$ cat config.mk
export PLATFORM = ihp-sg13g2
export DESIGN_NAME = wallace_mac_pipe
export DESIGN_NICKNAME = d
export VERILOG_FILES = /design/src/rtl/wallace_mac_pipe_pkg.sv /design/src/rtl/wallace_mac_pipe_wallace.sv /design/src/rtl/wallace_mac_pipe.sv
export SDC_FILE = /design/constraint.sdc
export NUM_CORES = 1
export LEC_CHECK = 0
export BUFFER_PORTS_ARGS = -buffer_cell sg13g2_buf_2
export CORE_MARGIN = 35
export CORE_UTILIZATION = 60
export DETAILED_ROUTE_END_ITERATION = 6
export PLACE_DENSITY = 0.74
export SETUP_SLACK_MARGIN = 0.2
export SYNTH_ARGS = -nofsm -noshare
export SYNTH_HDL_FRONTEND = slang
export SYNTH_HIERARCHICAL = 1
export SYNTH_SLANG_ARGS = --single-unit
$ cat constraint.sdc
create_clock -name clk -period 5.8 [get_ports clk]
set_clock_uncertainty 0.15 [all_clocks]
set_input_delay 1.16 -clock clk [delete_from_list [all_inputs] [get_ports clk]]
set_output_delay 1.16 -clock clk [all_outputs]
set_load 0.02 [all_outputs]
$ cat src/rtl/wallace_mac_pipe_pkg.sv
// Shared constants and the saturating accumulate step for the Wallace MAC pipeline.
// sat_add works on a fixed SAT_W-bit container so any accumulator up to SAT_W bits can use it.
package wallace_mac_pipe_pkg;

    localparam int N_DEF     = 16;
    localparam int ACC_W_DEF = 40;
    localparam int CNT_W_DEF = 8;
    localparam int SAT_W     = 64;

    // Returns {ovf, sum_sat}; sum_sat clamps to the all-ones value of an acc_w-bit accumulator.
    function automatic logic [SAT_W:0] sat_add(
        input logic [SAT_W-1:0] acc,
        input logic [SAT_W-1:0] p,
        input int unsigned      acc_w
    );
        logic [SAT_W:0]   sum;
        logic [SAT_W-1:0] max_val;
        logic             ovf;
        sum     = {1'b0, acc} + {1'b0, p};
        max_val = (acc_w >= SAT_W) ? '1 : ((SAT_W'(1) << acc_w) - SAT_W'(1));
        ovf     = sum[SAT_W] | (sum[SAT_W-1:0] > max_val);
        return ovf ? {1'b1, max_val} : {1'b0, sum[SAT_W-1:0]};
    endfunction

endpackage

$ cat src/rtl/wallace_mac_pipe_wallace.sv
// Combinational unsigned NxN Wallace-tree multiplier: partial products are reduced with
// 3:2 carry-save compressors level by level until two rows remain, then one final add.
module wallace_mac_pipe_wallace #(
    parameter int N = 16
) (
    input  logic [N-1:0]   a,
    input  logic [N-1:0]   b,
    output logic [2*N-1:0] mul
);

    localparam int W = 2 * N;

    logic [W-1:0] rows [N];
    logic [W-1:0] nxt  [N];
    int           n_rows;
    int           m;

    always_comb begin
        for (int i = 0; i < N; i++) begin
            rows[i] = b[i] ? (W'(a) << i) : '0;
        end
        n_rows = N;
        m      = 0;
        for (int lvl = 0; lvl < N; lvl++) begin
            if (n_rows > 2) begin
                for (int i = 0; i < N; i++) begin
                    nxt[i] = '0;
                end
                m = 0;
                // Every complete group of three rows becomes a sum row and a shifted carry row.
                for (int g = 0; g + 2 < N; g += 3) begin
                    if (g + 2 < n_rows) begin
                        nxt[m]     = rows[g] ^ rows[g+1] ^ rows[g+2];
                        nxt[m + 1] = ((rows[g] & rows[g+1]) | (rows[g] & rows[g+2]) |
                                      (rows[g+1] & rows[g+2])) << 1;
                        m = m + 2;
                    end
                end
                for (int r = 0; r < N; r++) begin
                    if (r >= (n_rows / 3) * 3 && r < n_rows) begin
                        nxt[m] = rows[r];
                        m = m + 1;
                    end
                end
                rows   = nxt;
                n_rows = m;
            end
        end
        mul = rows[0] + rows[1];
    end

endmodule

$ cat src/rtl/wallace_mac_pipe.sv
// Multiply-accumulate stage: registers operand pairs, multiplies them with the Wallace tree,
// sums products over an in_last-delimited frame and emits one saturated result per frame.
module wallace_mac_pipe
    import wallace_mac_pipe_pkg::*;
#(
    parameter int N     = N_DEF,
    parameter int ACC_W = ACC_W_DEF,
    parameter int CNT_W = CNT_W_DEF
) (
    input  logic             clk,
    input  logic             rst,
    input  logic             in_valid,
    output logic             in_ready,
    input  logic [N-1:0]     in_a,
    input  logic [N-1:0]     in_b,
    input  logic             in_last,
    output logic             out_valid,
    input  logic             out_ready,
    output logic [ACC_W-1:0] out_data,
    output logic [CNT_W-1:0] out_count,
    output logic             out_ovf
);

    logic             v1_q, v1_d;
    logic [N-1:0]     a_q, a_d;
    logic [N-1:0]     b_q, b_d;
    logic             last_q, last_d;
    logic [ACC_W-1:0] acc_q, acc_d;
    logic [CNT_W-1:0] cnt_q, cnt_d;
    logic             ovf_acc_q, ovf_acc_d;
    logic             out_valid_q, out_valid_d;
    logic [ACC_W-1:0] out_data_q, out_data_d;
    logic [CNT_W-1:0] out_count_q, out_count_d;
    logic             out_ovf_q, out_ovf_d;

    logic [2*N-1:0]   mul;
    logic [ACC_W-1:0] p;
    logic [SAT_W:0]   sat_res;
    logic [ACC_W-1:0] sum_sat;
    logic             ovf_beat;
    logic [CNT_W-1:0] cnt_next;
    logic             s1_stall;
    logic             s1_fire;
    logic             in_fire;
    logic [SAT_W-1-ACC_W:0] sat_unused;

    wallace_mac_pipe_wallace #(.N(N)) u_wallace (
        .a   (a_q),
        .b   (b_q),
        .mul (mul)
    );

    // Only a last beat facing a full, unaccepted output register holds S1.
    assign s1_stall  = v1_q & last_q & out_valid_q & ~out_ready;
    assign s1_fire   = v1_q & ~s1_stall;
    assign in_ready  = ~v1_q | s1_fire;
    assign in_fire   = in_valid & in_ready;

    assign out_valid = out_valid_q;
    assign out_data  = out_data_q;
    assign out_count = out_count_q;
    assign out_ovf   = out_ovf_q;

    always_comb begin
        p          = ACC_W'(mul);
        sat_res    = sat_add(SAT_W'(acc_q), SAT_W'(p), ACC_W);
        ovf_beat   = sat_res[SAT_W];
        sum_sat    = sat_res[ACC_W-1:0];
        sat_unused = sat_res[SAT_W-1:ACC_W];
        cnt_next   = (&cnt_q) ? cnt_q : cnt_q + 1'b1;
    end

    always_comb begin
        v1_d        = v1_q;
        a_d         = a_q;
        b_d         = b_q;
        last_d      = last_q;
        acc_d       = acc_q;
        cnt_d       = cnt_q;
        ovf_acc_d   = ovf_acc_q;
        out_valid_d = out_valid_q;
        out_data_d  = out_data_q;
        out_count_d = out_count_q;
        out_ovf_d   = out_ovf_q;

        if (in_fire) begin
            v1_d   = 1'b1;
            a_d    = in_a;
            b_d    = in_b;
            last_d = in_last;
        end else if (s1_fire) begin
            v1_d = 1'b0;
        end

        if (out_valid_q && out_ready) begin
            out_valid_d = 1'b0;
        end

        if (s1_fire) begin
            if (last_q) begin
                // A new result wins over the drain so results can flow back to back.
                out_valid_d = 1'b1;
                out_data_d  = sum_sat;
                out_count_d = cnt_next;
                out_ovf_d   = ovf_acc_q | ovf_beat;
                acc_d       = '0;
                cnt_d       = '0;
                ovf_acc_d   = 1'b0;
            end else begin
                acc_d     = sum_sat;
                cnt_d     = cnt_next;
                ovf_acc_d = ovf_acc_q | ovf_beat;
            end
        end
    end

    always_ff @(posedge clk) begin
        if (rst) begin
            v1_q        <= 1'b0;
            a_q         <= '0;
            b_q         <= '0;
            last_q      <= 1'b0;
            acc_q       <= '0;
            cnt_q       <= '0;
            ovf_acc_q   <= 1'b0;
            out_valid_q <= 1'b0;
            out_data_q  <= '0;
            out_count_q <= '0;
            out_ovf_q   <= 1'b0;
        end else begin
            v1_q        <= v1_d;
            a_q         <= a_d;
            b_q         <= b_d;
            last_q      <= last_d;
            acc_q       <= acc_d;
            cnt_q       <= cnt_d;
            ovf_acc_q   <= ovf_acc_d;
            out_valid_q <= out_valid_d;
            out_data_q  <= out_data_d;
            out_count_q <= out_count_d;
            out_ovf_q   <= out_ovf_d;
        end
    end

endmodule
==> impl_metrics.csv, run 1 <==
group,metric,value,unit
status,status,"finished with violations",
status,failed_checks,"fanout limit, setup timing",
worst_hold_path,hold_path.class,"reg2reg",
worst_hold_path,hold_path.startpoint,"out_data[33]",
logic_synthesis,netlist_area,0.0357,mm2
detailed_routing,wl,81600,um
placement,dpl.cell_count,3255,
floorplan,initial_utilization,0.615,
final_layout,drive_gt1_frac,0.116,
job,maxCapViolations,0,
setup_path,critical_path_buf_inv_count,38,
setup_path,max_stage_delay,0.25,ns
sta,hold_viol,0,
detailed_routing,dr.pass1.iters,5,
setup_path,start_kind,"flop",
sta,fin_setup_tns,-10.35,ns
setup_path,slowest_stage,"xor2_1",
logic_synthesis,yosysTopAreaCellShare,0.182,
pwr,power,3.27,mW
sta,rsz0062_at_grt,"true",
clock_network,clk_latency,0.38,ns
setup_path,crit-reg2reg-capture,"out_data[22]",
detailed_routing,via_per_inst,6.22,
setup_path,arrival,6.13,ns
detailed_routing,wl_per_cell,23.0,um
final_layout,nets,3577,
sta,fmax,0.166,GHz
sta,finalSetupViolations,79,
logic_synthesis,ys_ff_latch,133,
pwr,total_leakage_power,1330,nW
setup_path,reg2reg_setup_slack,-0.23,ns
pwr,ir_drop,2.55,mV
floorplan,die_w,314,um
floorplan,num_tap_cells,0,
floorplan,coreArea,0.0581,mm2
sta,worstMarginPinSlew,0.470,ns
clock_network,numCtsBuffers,49,
detailed_routing,first_iter_violations,1593,
placement,gp_congestion,0.502,
final_layout,n_antenna_cell,0,
final_layout,finalInstanceArea,0.0408,mm2
setup_path,cp_top_family,"buffers and inverters",
worst_hold_path,holdPathStages,2,
final_layout,layout.cells.non_filler,3543,
setup_path,path_max_fanout,8,
detailed_routing,drc,0,
sta,fin_crit,6.03,ns
global_route,overflow,0,
setup_path,ff2ff_path_depth,56,
clock_network,htree_levels,5,
global_route,grt_pass1_wl,124000,um
logic_synthesis,synth.distinct_cells,39,
setup_path,worstPathRequired,5.90,ns
floorplan,dieHeight,314,um
sta,finalHoldWorstSlack,0.147,ns
clock_network,cts_max_path_buffers,3,
floorplan,pin_count,88,
logic_synthesis,synth_top_area_cell,"dfrbpq_1",
logic_synthesis,synth_common_cells,"nand2_1 (515), xnor2_1 (352), o21ai_1 (298), nor2_1 (235), a21oi_1 (232)",
sta,post-route-period-util,1.04,
sta,fanout_violations,1,
placement,portBuffers,87,
floorplan,rows,63,
setup_path,critPathKind,"reg2reg",
global_route,antenna_found_initial,0,
sta,slew_headroom,0.812,
clock_network,cts_num_sinks,133,
clock_network,cts_tree,"built",
sta,fin_ws,-0.233,ns
logic_synthesis,synth.avg_cell_area,11.8,um2
placement,place_hpwl,62000,um
logic_synthesis,syn_inst,3022,
sta,maxSlewViolCount,0,
global_route,grt_usage,0.102,
detailed_routing,vias,22030,
detailed_routing,ant_nets,0,
global_route,grt_pass1_vias,19864,
logic_synthesis,synth_ff_type,"dfrbpq_1",
global_route,grt_max_degree,17,
final_layout,area_growth,14.1,%
pwr,p_per_area,80.3,mW/mm2
floorplan,die_area,0.0986,mm2
clock_network,clk_pin_slew,0.04,ns
logic_synthesis,synth_top_cells_by_area,"dfrbpq_1 (18%), xnor2_1 (14%), nand2_1 (10%), o21ai_1 (7.6%), a21oi_1 (5.9%)",
logic_synthesis,yosysMostFrequentCell,"nand2_1",
worst_hold_path,worstHoldEndpoint,"out_data[33]",
logic_synthesis,yosysSeqAreaShare,0.182,
clock_network,cts-root-buf,"buf_8",
placement,placed_area,0.0365,mm2
setup_path,r2r-start,"a_q[3]",
logic_synthesis,ys_warn_count,4,
setup_path,end_kind,"flop",
setup_path,cp_common_cell,"buf_1",
## cell families after synthesis
logic type / count (synthesis) / synth area share
compound gates: 740 / 0.206
xor+xnor: 488 / 0.198
buf+inv: 383 / 0.112
flops: 133 / 0.182
mux: 5 / 0.00254
other cells: 1 / 0.000203
simple gates: 1272 / 0.299
## layout make-up
type,instances,area (um2)
inverter,99,541
tie,133,965
clock inverter,5,27.2
multi-input combinational,2505,25700
clock buffer,49,1500
sequential,133,6550
fill,2913,17300
timing repair buffer,619,5460
## sequential cells by signal (all words and copies together), names as in the netlist, 8 cells and up
register and flops:
a_q 16, acc_q 40, b_q 16, cnt_q 8, out_count 8, out_data 40
## layout by cell type, fill, tap and decap left out, drive strengths merged
cell,Yosys,layout
and2,87,87
a22oi,109,109
tiehi,1,133
nand2b,53,53
a221oi,37,37
nor4,20,20
a21oi,235,235
mux2,5,5
a21o,61,61
nand3b,14,14
nand2,522,522
xor2,136,136
nand4,54,54
inv,99,104
buf,284,668
nor2b,33,33
o21ai,298,298
xnor2,352,352
dfrbpq,133,133
or3,14,14
or4,4,4
and4,12,12
or2,74,74
nor3,57,57
nor2,237,237
and3,23,23
nand3,68,68
## repair_timing
action                     4_1_cts  5_1_grt
setup endpoints to repair       82       82
resized for setup               62      162
hold buffers                     0        0
pin swaps                       64      101
setup buffers                  143       91
## worst max path at each step
stage	startpoint	endpoint	slack, ns	depth (start not counted)
2_1_floorplan	b_q[7]	acc_q[26]	0.57	44
3_3_place_gp	b_q[8]	acc_q[9]	-0.22	36
3_5_place_dp	b_q[8]	acc_q[14]	-0.43	37
4_1_cts	a_q[2]	out_data[23]	0.20	58
5_1_grt	a_q[3]	acc_q[8]	-0.52	60
6_report	a_q[3]	out_data[22]	-0.23	56
## through the flow
| step | worst slack (ns) | utilization |
|---|---|---|
| 3_3_place_gp | -0.222 | 0.628 |
| 5_1_grt | -0.525 | 0.702 |
| 4_1_cts | 0.205 | 0.676 |
| 2_1_floorplan | 0.567 | - |
| 6_report | -0.233 | 0.702 |
| 3_5_place_dp | -0.432 | 0.628 |
## routing by layer
| layer | share of wire | wire length [um] | track usage |
|---|---|---|---|
| Metal2 | 0.52 | 42100 | 0.260 |
| Metal3 | 0.41 | 33300 | 0.153 |
| Metal4 | 0.074 | 6050 | 0.00460 |
| Metal5 | 0.0013 | 107 | 0 |
## tightest hold or removal path, cell delays in order, from the launching register on
cell      delay, ns
dfrbpq_1       0.17
nand2_1        0.03
a21oi_1        0.05
## power breakdown
part / internal (mW) / total [mW] / switching (mW)
registers: 1.29 / 1.32 / 0.0293
logic: 0.303 / 0.763 / 0.460
clock network: 0.820 / 1.19 / 0.371
Power figures use the tool's default switching activity.
==> run 2: changes to the inputs <==
- CORE_MARGIN: 35 -> 22
- SETUP_SLACK_MARGIN: 0.2 -> unset
==> impl_metrics.csv, run 2 (synthesis results as in run 1) <==
group,metric,value,unit
sta,finalHoldWorstSlack,0.140,ns
status,status,"finished with violations",
final_layout,drive_gt1_frac,0.110,
setup_path,path_depth,44,
clock_network,htree_levels,5,
pwr,ir_drop,2.16,mV
worst_hold_path,hold_path.class,"reg2reg",
clock_network,clk_pin_slew,0.03,ns
clock_network,cts_max_path_buffers,3,
final_layout,nets,3549,
detailed_routing,ant_nets,0,
placement,place_hpwl,59700,um
setup_path,slowest_stage,"dfrbpq_1",
final_layout,n_antenna_cell,0,
final_layout,seq_area,0.00657,mm2
setup_path,worstPathRequired,5.92,ns
floorplan,die_w,288,um
sta,fin_setup_tns,0,ns
global_route,use_metal4,0.00153,
global_route,grt_pass1_wl,115000,um
sta,worstMarginPinSlew,0.399,ns
detailed_routing,drc,0,
final_layout,fillers,3035,
floorplan,num_tap_cells,0,
detailed_routing,first_iter_violations,1264,
detailed_routing,dr.pass1.iters,5,
setup_path,cp_common_cell,"o21ai_1",
pwr,total_leakage_power,1380,nW
setup_path,ff2ff_path_depth,44,
global_route,use_metal2,0.281,
final_layout,multi_input_area,0.0255,mm2
clock_network,clk_latency,0.41,ns
setup_path,end_kind,"flop",
floorplan,initial_utilization,0.606,
setup_path,critPathKind,"reg2reg",
detailed_routing,wl_per_cell,21.7,um
placement,gp_congestion,0.492,
global_route,grt_usage,0.113,
final_layout,layout_commonest_cell,"nand2_1",
floorplan,dieHeight,288,um
sta,fin_crit,5.65,ns
clock_network,cts_tree,"built",
final_layout,final_cell_mix,"nand2_1 (481), buf_1 (383), xnor2_1 (352), o21ai_1 (298), nor2_1 (222)",
setup_path,critical_path_buf_inv_count,10,
status,failed_checks,"fanout limit",
clock_network,cts_hold_buf,0,
global_route,grt_pass1_vias,19360,
sta,hold_viol,0,
final_layout,area_growth,13.6,%
global_route,grt.busiest_layer,"Metal2",
clock_network,cts_num_sinks,133,
detailed_routing,via_per_inst,6.09,
setup_path,start_kind,"flop",
clock_network,numCtsBuffers,49,
placement,portBuffers,87,
sta,finalSetupViolations,0,
sta,slew_headroom,0.841,
sta,maxSlewViolCount,0,
clock_network,cts-root-buf,"buf_8",
setup_path,path_max_fanout,8,
global_route,antenna_found_initial,0,
sta,fmax,0.177,GHz
global_route,use_metal3,0.181,
floorplan,rows,64,
sta,post-route-period-util,0.973,
setup_path,arrival,5.76,ns
floorplan,coreArea,0.0590,mm2
detailed_routing,vias,21419,
setup_path,cp_top_family,"simple AND/OR/NAND/NOR gates",
sta,fanout_violations,1,
worst_hold_path,holdPathStages,2,
global_route,overflow,0,
floorplan,pin_count,88,
global_route,grt_max_degree,17,
setup_path,max_stage_delay,0.23,ns
job,maxCapViolations,0,
floorplan,die_area,0.0829,mm2
pwr,p_per_area,79.7,mW/mm2
detailed_routing,wl,76300,um
-- run 2: where the power goes --
group / switching [mW] / internal [mW]
Combinational: 0.436 / 0.295
Clock: 0.364 / 0.821
Sequential: 0.0290 / 1.29
Total: 0.829 / 2.41
-- run 2: what timing repair did --
action                                  in CTS  in global routing
setup buffers                               16                201
pin swaps                                   12                236
endpoints found under the setup margin      75                 82
resized for setup                            6                234
-- run 2: cell type report --
class | instances | area share
multi-input cells | 2505 | 0.629
flip-flops and latches | 133 | 0.162
repair buffers | 591 | 0.135
clock buffers | 49 | 0.0371
tie cells | 133 | 0.0238
inverters | 99 | 0.0133
clock inverters | 5 | 0.000670
-- run 2: metal layers --
layer	wire length, um	vias to the layer above	share of wire
Metal5	9	-	0.00012
Metal4	4280	2	0.056
Metal3	32400	793	0.42
Metal2	39600	9610	0.52
Metal1	-	11014	-
-- run 2: worst paths after layout --
path	endpoint	start	slack, ns
worst max-delay path	acc_q[38]	b_q[2]	0.15
worst min-delay path	out_data[33]	out_data[33]	0.14
worst max register to register	acc_q[38]	b_q[2]	0.15
worst min register to register	out_data[33]	out_data[33]	0.14
-- run 2: worst reg2reg max path: cells and delay by family (launching register included) --
kind            cells  stage delay, ns
flops               1            0.23
xor+xnor            6            0.90
compound gates     14            1.60
simple gates       14            1.60
buf+inv            10            1.07
-- run 2: stage by stage --
step	total power [mW]	worst slack [ns]	cell area, um2	util	cells
2_1_floorplan	1.85	0.567	36700	-	3154
3_3_place_gp	1.95	-0.0414	36300	0.616	3246
3_5_place_dp	1.97	-0.264	36300	0.616	3246
4_1_cts	3.16	0.0104	38000	0.644	3316
5_1_grt	3.38	-0.214	40600	0.688	3515
6_report	3.24	0.154	40600	0.688	3515
==> run 3: changes to the inputs <==
- CORE_UTILIZATION: 60 -> 45
- PLACE_DENSITY: 0.74 -> 0.57
==> impl_metrics.csv, run 3 (synthesis results as in run 1) <==
group,metric,value,unit
status,failed_checks,"fanout limit",
pwr,seq_power_share,0.357,
detailed_routing,dr_wl_metal4,2500,um
setup_path,worstPathRequired,5.83,ns
worst_hold_path,hold_path.startpoint,"out_data[33]",
sta,rsz0062_at_grt,"true",
pwr,p_per_area,89.7,mW/mm2
setup_path,path_depth,44,
sta,slew_headroom,0.784,
setup_path,start_kind,"flop",
final_layout,n_antenna_cell,0,
pwr,power,3.70,mW
worst_hold_path,hold_path.class,"reg2reg",
detailed_routing,via_per_inst,5.99,
detailed_routing,drc,0,
detailed_routing,ant_nets,0,
global_route,grt_max_degree,17,
floorplan,dieHeight,326,um
job,maxCapViolations,0,
detailed_routing,wl_per_cell,22.4,um
worst_hold_path,worstHoldEndpoint,"out_data[33]",
clock_network,numCtsBuffers,49,
sta,fanout_violations,1,
floorplan,die_w,326,um
pwr,power_frac_comb,0.195,
detailed_routing,wl_metal3,34900,um
floorplan,pin_count,88,
setup_path,critPathKind,"reg2reg",
placement,place_hpwl,63200,um
setup_path,reg2reg_setup_slack,0.18,ns
setup_path,max_stage_delay,0.26,ns
placement,portBuffers,87,
pwr,p_int,2.80,mW
final_layout,drive_gt1_frac,0.109,
sta,worstMarginPinSlew,0.542,ns
final_layout,layout_commonest_cell,"nand2_1",
clock_network,cts_max_path_buffers,3,
clock_network,cts-root-buf,"buf_16",
detailed_routing,wl_metal2,41400,um
floorplan,coreArea,0.0787,mm2
floorplan,die_area,0.106,mm2
sta,fmax,0.178,GHz
pwr,power_frac_clock,0.448,
clock_network,clk_pin_slew,0.02,ns
clock_network,cts_num_sinks,133,
detailed_routing,dr.pass1.iters,5,
floorplan,initial_utilization,0.454,
sta,finalSetupViolations,0,
sta,finalHoldWorstSlack,0.138,ns
pwr,p_sw,0.891,mW
setup_path,r2r-start,"b_q[8]",
clock_network,htree_levels,5,
final_layout,final_cell_mix,"nand2_1 (485), buf_1 (379), xnor2_1 (352), o21ai_1 (298), nor2_1 (227)",
global_route,overflow,0,
setup_path,ff2ff_path_depth,44,
sta,post-route-period-util,0.968,
global_route,grt_usage,0.0924,
clock_network,clk_latency,0.32,ns
final_layout,final_util,0.524,
pwr,ir_drop,7.78,mV
global_route,grt_pass1_vias,19800,
detailed_routing,first_iter_violations,1040,
setup_path,cp_top_family,"compound AO/OA/AOI/OAI gates",
setup_path,cp_common_cell,"o21ai_1",
global_route,antenna_found_initial,0,
setup_path,arrival,5.64,ns
clock_network,cts_tree,"built",
final_layout,area_growth,15.4,%
final_layout,nets,3556,
pwr,switching_share,0.241,
final_layout,fillers,4854,
detailed_routing,vias,21088,
detailed_routing,wl,78800,um
sta,maxSlewViolCount,0,
setup_path,path_max_fanout,8,
sta,fin_crit,5.62,ns
worst_hold_path,holdPathStages,2,
setup_path,end_kind,"flop",
placement,gp_congestion,0.505,
floorplan,num_tap_cells,0,
setup_path,crit-reg2reg-capture,"acc_q[35]",
floorplan,rows,74,
pwr,total_leakage_power,2530,nW
sta,hold_viol,0,
global_route,grt_pass1_wl,121000,um
status,status,"finished with violations",
setup_path,critical_path_buf_inv_count,10,
setup_path,slowest_stage,"dfrbpq_2",
run 3: metal layers:
metal,vias to the layer above,track usage,part of all wire
Metal5,-,0,0.00037
Metal4,4,0.0000401,0.032
Metal3,501,0.153,0.44
Metal2,9546,0.224,0.52
Metal1,11037,-,-
run 3: power groups by stage:
stage | sequential (mW) | combinational (mW) | clock (mW)
6_report | 1.32 | 0.720 | 1.66
5_1_grt | 1.32 | 0.796 | 1.72
4_1_cts | 1.32 | 0.662 | 1.68
3_5_place_dp | 1.32 | 0.653 | 0
3_3_place_gp | 1.32 | 0.641 | 0
2_1_floorplan | 1.31 | 0.543 | 0
run 3: repair_timing:
action,CTS,global route
setup buffers,32,195
hold buffers,0,0
pin swaps,27,235
gates resized for setup,10,202
endpoints found under the setup margin,82,82
cloned,0,0
run 3: stage by stage:
step,instances,setup TNS [ns],cell area (um2),setup slack [ns]
4_1_cts,3331,0,38900,0.00200
3_3_place_gp,3245,-21.69,36400,-0.325
5_1_grt,3522,-8.67,41200,-0.219
2_1_floorplan,3154,0,36700,0.567
6_report,3522,0,41200,0.185
3_5_place_dp,3245,-30.81,36400,-0.448
run 3: how the worst max path moves through the flow:
stage	from	endpoint	slack, ns
global route	b_q[7]	acc_q[3]	-0.22
detailed placement	b_q[7]	out_data[7]	-0.45
CTS	a_q[8]	out_data[12]	0.002
global placement	a_q[10]	out_data[7]	-0.33
finish	b_q[8]	acc_q[35]	0.18
floorplan	b_q[7]	acc_q[26]	0.57
run 3: final cells by class:
cell class                      count  area (um2)  share of cell area
Tie cell                          133         965              0.0234
Multi-Input combinational cell   2505       25500               0.619
Inverter                           99         541              0.0131
Clock buffer                       49        2220              0.0539
Clock inverter                      5        27.2            0.000660
Timing Repair Buffer              598        5410               0.131
Sequential cell                   133        6560               0.159
run 3: worst min-delay path: stages (launching register included):
cell	delay, ns
dfrbpq_1	0.17
nand2_1	0.03
a21oi_1	0.05
